## config.mk

```make
export PLATFORM = asap7
export DESIGN_NAME = accumulator_reg
export DESIGN_NICKNAME = d
export VERILOG_FILES = /design/src/rtl/accumulator_reg.sv
export SDC_FILE = /design/constraint.sdc
export NUM_CORES = 1
export LEC_CHECK = 0
export BUFFER_PORTS_ARGS = -buffer_cell BUFx2_ASAP7_75t_R
export CORE_AREA = 1 1 5.1 5.3
export CORNER = BC
export CTS_CLUSTER_DIAMETER = 20
export DETAILED_ROUTE_END_ITERATION = 7
export DIE_AREA = 0 0 6.1 6.3
export PLACE_DENSITY = 0.77
export SETUP_SLACK_MARGIN = 30.0
export SYNTH_ARGS = -nofsm -noshare
export SYNTH_HDL_FRONTEND = slang
export SYNTH_SLANG_ARGS = --single-unit
```

## constraint.sdc

```tcl
# times in ps, capacitances in fF
create_clock -name CLK -period 210 [get_ports CLK]
set_clock_uncertainty 10 [all_clocks]
set_input_delay 21 -clock CLK [delete_from_list [all_inputs] [get_ports CLK]]
set_output_delay 21 -clock CLK [all_outputs]
set_load 5 [all_outputs]
```

## src/rtl/accumulator_reg.sv

```systemverilog
// Accumulator register with optional CF/ZF/NF/VF flags (ACC_FLAGS_EN); 1-cycle load latency.
// No backpressure: an LA=0 strobe always loads; ACC_BUS is combinational from REGA and EA.
module accumulator_reg #(
  parameter int WIDTH = 8
) (
  input  logic             CLK,
  input  logic             CLR,
  input  logic             LA,
  input  logic             EA,
  input  logic             SU,
  input  logic             EU,
  input  logic [WIDTH-1:0] WBUS,
  input  logic [WIDTH-1:0] REGB,
  output logic [WIDTH-1:0] REGA,
  output logic [WIDTH-1:0] ACC_BUS,
  output logic             CF,
  output logic             ZF,
  output logic             NF,
  output logic             VF
);

  logic [WIDTH-1:0] acc;

  always_ff @(posedge CLK) begin
    if (!CLR) begin
      acc <= '0;
    end else if (!LA) begin
      acc <= WBUS;
    end
  end

  assign REGA    = acc;
  assign ACC_BUS = EA ? acc : '0;

`ifdef ACC_FLAGS_EN
  logic [WIDTH:0] sum;
  logic [WIDTH:0] diff;
  logic           cf_nxt;
  logic           vf_nxt;
  logic           cf_q, zf_q, nf_q, vf_q;

  assign sum  = {1'b0, acc} + {1'b0, REGB};
  assign diff = {1'b0, acc} - {1'b0, REGB};

  // Bit WIDTH of the zero-extended difference is set exactly when A < B.
  always_comb begin
    cf_nxt = 1'b0;
    vf_nxt = 1'b0;
    if (SU) begin
      cf_nxt = diff[WIDTH];
      vf_nxt = (acc[WIDTH-1] != REGB[WIDTH-1]) && (diff[WIDTH-1] != acc[WIDTH-1]);
    end else begin
      cf_nxt = sum[WIDTH];
      vf_nxt = (acc[WIDTH-1] == REGB[WIDTH-1]) && (sum[WIDTH-1] != acc[WIDTH-1]);
    end
  end

  always_ff @(posedge CLK) begin
    if (!CLR) begin
      cf_q <= 1'b0;
      zf_q <= 1'b0;
      nf_q <= 1'b0;
      vf_q <= 1'b0;
    end else if (!LA && EU) begin
      cf_q <= cf_nxt;
      zf_q <= (WBUS == '0);
      nf_q <= WBUS[WIDTH-1];
      vf_q <= vf_nxt;
    end
  end

  assign CF = cf_q;
  assign ZF = zf_q;
  assign NF = nf_q;
  assign VF = vf_q;
`else
  logic unused_flag_inputs;
  assign unused_flag_inputs = ^{SU, EU, REGB};

  assign CF = 1'b0;
  assign ZF = 1'b0;
  assign NF = 1'b0;
  assign VF = 1'b0;
`endif

endmodule

```

Yosys cells after proc, flatten, opt, wreduce, memory -nomap -nowiden --
Index checks and enable logic that the tools add are counted.
Word-level totals: bits in registers 8, word-level logic and storage cells 2
Operators by class: muxes and demuxes 1
Operator list (number):
- 2-to-1 mux 8 bit | 1

Depth between registers and ports, before layout --
Gate-level depths: netlist of run 1.
depth after elaboration 1, depth in mapped cells 4

Worst setup path before layout of run 1 --
OpenSTA, ideal clock, no wires.
path kind register to output, start point reg acc[0] (netlist: REGA[0]), end point out ACC_BUS[0], cell stages (with the launch flop) 3, data arrival time 79.7 ps, data required time 179.0 ps, path slack 99.3 ps, cells stage by stage DFFHQNx1 INVx1 AND2x2
On the way: word-level cells in the longest chain between the ends 1
Ends and longest elaborated chain:
- start: declaration | line 22 | logic [WIDTH-1:0] acc;
- start signal: assignment | line 26 | acc <= '0;
- start signal: assignment | line 28 | acc <= WBUS;
- 2-to-1 mux 8 bit | line 33 | assign ACC_BUS = EA ? acc : '0;
- end: declaration | line 15 | output logic [WIDTH-1:0] ACC_BUS,
No other way between the ends.

Final worst setup path of run 1 --
start point reg acc[7] (netlist: REGA[7]), end point out ACC_BUS[7]
Same word-level chain as after synthesis.

==> results.cfg, run 1 <==
[clocking]
cts_num_sinks = 8
clockRootBuffer = BUFx2
clockBufferDepth = 2
cts_setup_buffers = 0
clk_pin_slew_ps = 12
numCtsBuffers = 3
tritoncts = done
clk_latency_ps = 27
postCtsHoldBufs = 0
cts_resized = 0
cts_max_level = 1

[status]
outcome = complete, no violations

[sta]
period_minus_slack_ps = 141
fin_setup_tns_ps = 0
fmax_ghz = 7.11
worstMarginPinSlew_ps = 25.4
maxSlewHeadroom_pct = 92.1
maxSlewViolCount = 0
rsz0062_at_grt = false
fin_crit_sh_pct = 67.0
finalSetupViolations = 0
hold_viol_final = 0

[worst_setup_path]
cp_max_fo = 3
r2r-end = REGA[5]
worstRegToRegCells = 3
crit_end = ACC_BUS[7]
path_class = reg2out
worstPathArrival_ps = 110
crit_path_start_kind = flip-flop
endpoint_kind = primary output
cp.required_ps = 179
r2r_slack_ps = 119
reg2reg_from = REGA[5]
startpoint = REGA[7]

[placement]
hpwlAfterDp_um = 100
place_congestion = 0.465
placed_cells = 103
port_buffers = 27

[global_route]
grt_start_max_net_pins = 10
grt-ovfl-total = 0
grt_pass1_wl_um = 198
grt_pass1_vias = 469
grt_use_total_pct = 4.18

[floorplanning]
placement_rows = 15
die-area_um2 = 38.4
initial_utilization_pct = 34.3
die_y_um = 6.30
die_w_um = 6.10
core-area_um2 = 16.4
ios = 42

[cells_and_area]
largest_reg_flops = 8
final_cell_mix = 30 x BUFx2, 10 x AND2x2, 8 x DFFHQNx1, 8 x INVx1
nets = 100
instances_no_fill = 106
drive_gt1_share_pct = 73.7
layout_commonest_cell = BUFx2
syn_to_final_growth_pct = 49.0
n_antenna_cell = 0

[routing]
vias = 448
drt_first_pass_iters = 3
drt_iter0_markers = 14
totalWireLength_um = 123
vias_per_cell = 4.23
drc = 0
detail_route.wl_per_cell_um = 1.16
ant_nets = 0

[logic_synthesis]
synth_compound_area_share_pct = 16.3
ys_types = 10
synth_comb_area_leader = simple AND/OR/NAND/NOR gates
synth_area_um2 = 5.63
synth-adder-area-share_pct = 0
syn_inst = 48
syn_area_per_cell_um2 = 0.117
yosysWarnings = 1
synth-simple-area-share_pct = 26.4
ys_ff_latch = 8
ys_seq_area_share_pct = 41.5
synthXorXnorAreaFrac_pct = 0

[power_and_ir_drop]
irDropWorstVdd_mv = 3.26
p_int_uw = 99.0
seqPwrFrac_pct = 43.4
pwr-share-comb_pct = 29.7
pwr-share-clk_pct = 26.9
switchingPower_uw = 45.0
powerDensity_mw_per_mm2 = 17200
netSwitchingFraction_pct = 31.2
p_leak_uw = 0.00507

[job]
drv_cap = 0

[worst_hold_path]
hp-class = in2reg
-- synth_stat cells --
library cell | n | share of area, %
OR2x2 | 7 | 11
TIELOx1 | 1 | 0.78
INVx2 | 1 | 1.0
DFFHQNx1 | 8 | 41
INVx1 | 8 | 6.2
BUFx6f | 1 | 2.6
AND2x2 | 10 | 16
OA211x2 | 7 | 15
OA21x2 | 1 | 1.8
BUFx2 | 4 | 5.2
-- worst min path at each step --
| stage | from | to | slack, ps | depth (start not counted) |
|---|---|---|---|---|
| 2_1_floorplan | CLR | REGA[5] | 11 | 1 |
| 3_3_place_gp | CLR | REGA[5] | 32 | 2 |
| 3_5_place_dp | CLR | REGA[5] | 32 | 2 |
| 4_1_cts | CLR | REGA[5] | 2 | 2 |
| 5_1_grt | CLR | REGA[5] | 2 | 2 |
| 6_report | CLR | REGA[5] | 2 | 2 |
-- critical path: stages (launching register included) --
cell and delay [ps]:
DFFHQNx1 37, INVx1 10, AND2x2 16, BUFx2 18
-- stage by stage --
| stage | hold WS [ps] | setup WS (ps) | total power, uW | cell area [um^2] | utilization, % |
|---|---|---|---|---|---|
| after floorplan | 11.2 | 99.3 | 95.4 | 5.76 | - |
| after global placement | 31.9 | 97.7 | 107 | 8.16 | 49.8 |
| after detailed placement | 32.2 | 97.8 | 107 | 8.16 | 49.8 |
| after CTS | 1.97 | 69.4 | 144 | 8.38 | 51.1 |
| after global routing | 2.09 | 66.2 | 148 | 8.38 | 51.1 |
| final | 2.48 | 69.4 | 144 | 8.38 | 51.1 |
-- cell type report --
class,count,area (um^2)
inverter,9,0.408
multi-input combinational,25,2.41
sequential,8,2.33
tie,4,0.175
clock buffer,3,0.219
fill,94,8.02
tap,30,0.875
timing repair buffer,27,1.97
-- per-layer routing --
layer,global-route usage (%),wire length (um),vias to the layer above
M7,0,0,-
M6,0,0,0
M5,2.39,6,0
M4,4.01,25,10
M3,6.10,46,44
M2,8.74,45,198
M1,-,-,196
-- power groups by stage --
stage | Clock, uW | Combinational, uW | Sequential [uW]
after floorplan | 0 | 31.5 | 64.0
after global placement | 0 | 42.7 | 64.0
after detailed placement | 0 | 42.9 | 64.1
after CTS | 38.9 | 43.0 | 62.6
after global routing | 40.7 | 44.4 | 62.7
final | 38.7 | 42.7 | 62.5
-- logic make-up (layout without fill, tap and decap cells) --
family / Yosys count / in the layout
flip-flops: 8 / 8
AND/OR/NAND/NOR: 17 / 17
buffers and inverters: 14 / 39
AO/OA/AOI/OAI: 8 / 8
other: 1 / 4
No activity file was read; power rests on OpenSTA's default activity.
==> run 2, diff against run 1 <==
==> constraint.sdc (replaced) <==
# times in ps, capacitances in fF
create_clock -name CLK -period 140 [get_ports CLK]
set_clock_uncertainty 10 [all_clocks]
set_input_delay 14 -clock CLK [delete_from_list [all_inputs] [get_ports CLK]]
set_output_delay 14 -clock CLK [all_outputs]
set_load 5 [all_outputs]
==> run 2 against run 1 <==
Via count up 9.8%. Die area unchanged. First-iteration DRC count down 93%. Critical path depth unchanged. Power up 60%. Routed wire length up 4.1%. Design area up 14%. Count of clock-buffer cells in the layout unchanged. Largest power group unchanged.
==> results.cfg, run 2 (same netlist as run 1, synthesis figures left out) <==
[clocking]
cts_max_level = 1
clockBufferDepth = 2
clk_pin_slew_ps = 12
clk_latency_ps = 27
tritoncts = done
clockRootBuffer = BUFx2
numCtsBuffers = 3
cts_num_sinks = 8

[power_and_ir_drop]
irDropWorstVdd_mv = 6.71
p_leak_uw = 0.00659
power_uw = 231
powerDensity_mw_per_mm2 = 24100

[sta]
fin_setup_tns_ps = 0
fin_ws_ps = 10.3
worstMarginPinSlew_ps = 26.0
fin_crit_sh_pct = 92.7
fin_hold_ws_ps = 2.76
finalSetupViolations = 0
period_minus_slack_ps = 130
rsz0062_at_grt = true
maxSlewHeadroom_pct = 91.9
maxSlewViolCount = 0
fmax_ghz = 7.71
hold_viol_final = 0

[placement]
port_buffers = 27
place_congestion = 0.469
dpl_worst_slack_ps = 34.3

[global_route]
grt_use_total_pct = 4.23
grt-ovfl-total = 0
grt_pass1_wl_um = 201
grt_pass1_vias = 494
grt_start_max_net_pins = 10

[cells_and_area]
nets = 104
drive_gt1_share_pct = 81.3
fillCellCount = 93
largest_reg_flops = 8
final_cell_mix = 16 x BUFx2, 10 x AND2x2, 9 x BUFx6f
finish.utilization_pct = 58.5
n_antenna_cell = 0
layout_commonest_cell = BUFx2
syn_to_final_growth_pct = 70.5

[worst_setup_path]
cp_max_fo = 3
endpoint_kind = primary output
cp.required_ps = 116
path_class = reg2out
crit_path_start_kind = flip-flop
worstPathArrival_ps = 106

[job]
drv_cap = 0

[floorplanning]
core-area_um2 = 16.4
placement_rows = 15
die_y_um = 6.30
ios = 42
initial_utilization_pct = 34.3
die-area_um2 = 38.4
die_w_um = 6.10

[status]
outcome = complete, no violations

[routing]
vias = 492
vias_per_cell = 4.47
ant_nets = 0
drt_first_pass_iters = 2
drc = 0
drt_iter0_markers = 1
detail_route.wl_per_cell_um = 1.16
totalWireLength_um = 128

[worst_hold_path]
hp-class = in2reg
[run 2: cell count changes in the layout (fill, tap and decap cells not counted)]
| cell | previous run | this run |
|---|---|---|
| BUFx2 | 30 | 16 |
| BUFx6f | 0 | 9 |
| BUFx3 | 0 | 7 |
| INVx1 | 8 | 3 |
| INVx2 | 1 | 6 |
| BUFx4f | 0 | 2 |
[run 2: routing by layer]
| layer | GRT usage [%] | routed length (um) |
|---|---|---|
| M2 | 8.63 | 51 |
| M3 | 6.59 | 48 |
| M4 | 3.44 | 19 |
| M5 | 2.72 | 8 |
| M6 | 0 | 0 |
| M7 | 0 | 0 |
[run 2: worst max-delay path, cell delays in order, from the launching register on]
cell and delay, ps:
DFFHQNx1 36, INVx1 10, AND2x2 17, BUFx6f 13
[run 2: what timing repair did]
| action | 4_1_cts | 5_1_grt |
|---|---|---|
| setup buffers | 1 | 2 |
| setup endpoints to repair | 16 | 16 |
| endpoints found under the hold margin | 1 | 0 |
| pin swaps | 0 | 0 |
| hold buffers | 1 | 0 |
| gates resized for setup | 31 | 8 |
[run 2: path summary, 6_finish.rpt]
kind | slack, ps | to | depth (start not counted) | from
setup / recovery | 10 | ACC_BUS[0] | 3 | REGA[0]
hold / removal | 3 | REGA[5] | 3 | WBUS[5]
setup reg to reg | 35 | REGA[0] | 4 | REGA[0]
hold reg to reg | 43 | REGA[4] | 2 | REGA[4]
[run 2: stage by stage]
step	std cells	area [um^2]
final	110	9.59
after global routing	110	9.59
after CTS	108	9.26
after detailed placement	103	8.18
after global placement	103	8.18
after floorplan	51	5.77
[run 2: layout make-up]
| cell class | count | area (um^2) | area share [%] |
|---|---|---|---|
| clock buffers | 3 | 0.219 | 2.28 |
| flip-flops and latches | 8 | 2.33 | 24.3 |
| repair buffers | 31 | 3.11 | 32.4 |
| inverters | 9 | 0.481 | 5.02 |
| multi-input cells | 25 | 2.41 | 25.1 |
| well taps | 30 | 0.875 | 9.12 |
| tie cells | 4 | 0.175 | 1.82 |
[run 2: where the power goes]
part | leakage (uW) | switching, uW | total [uW] | internal [uW]
sequential | 0.00128 | 2.45 | 94.6 | 92.2
clock | 0.000130 | 29.7 | 58.4 | 28.7
combinational | 0.00518 | 38.8 | 78.0 | 39.3
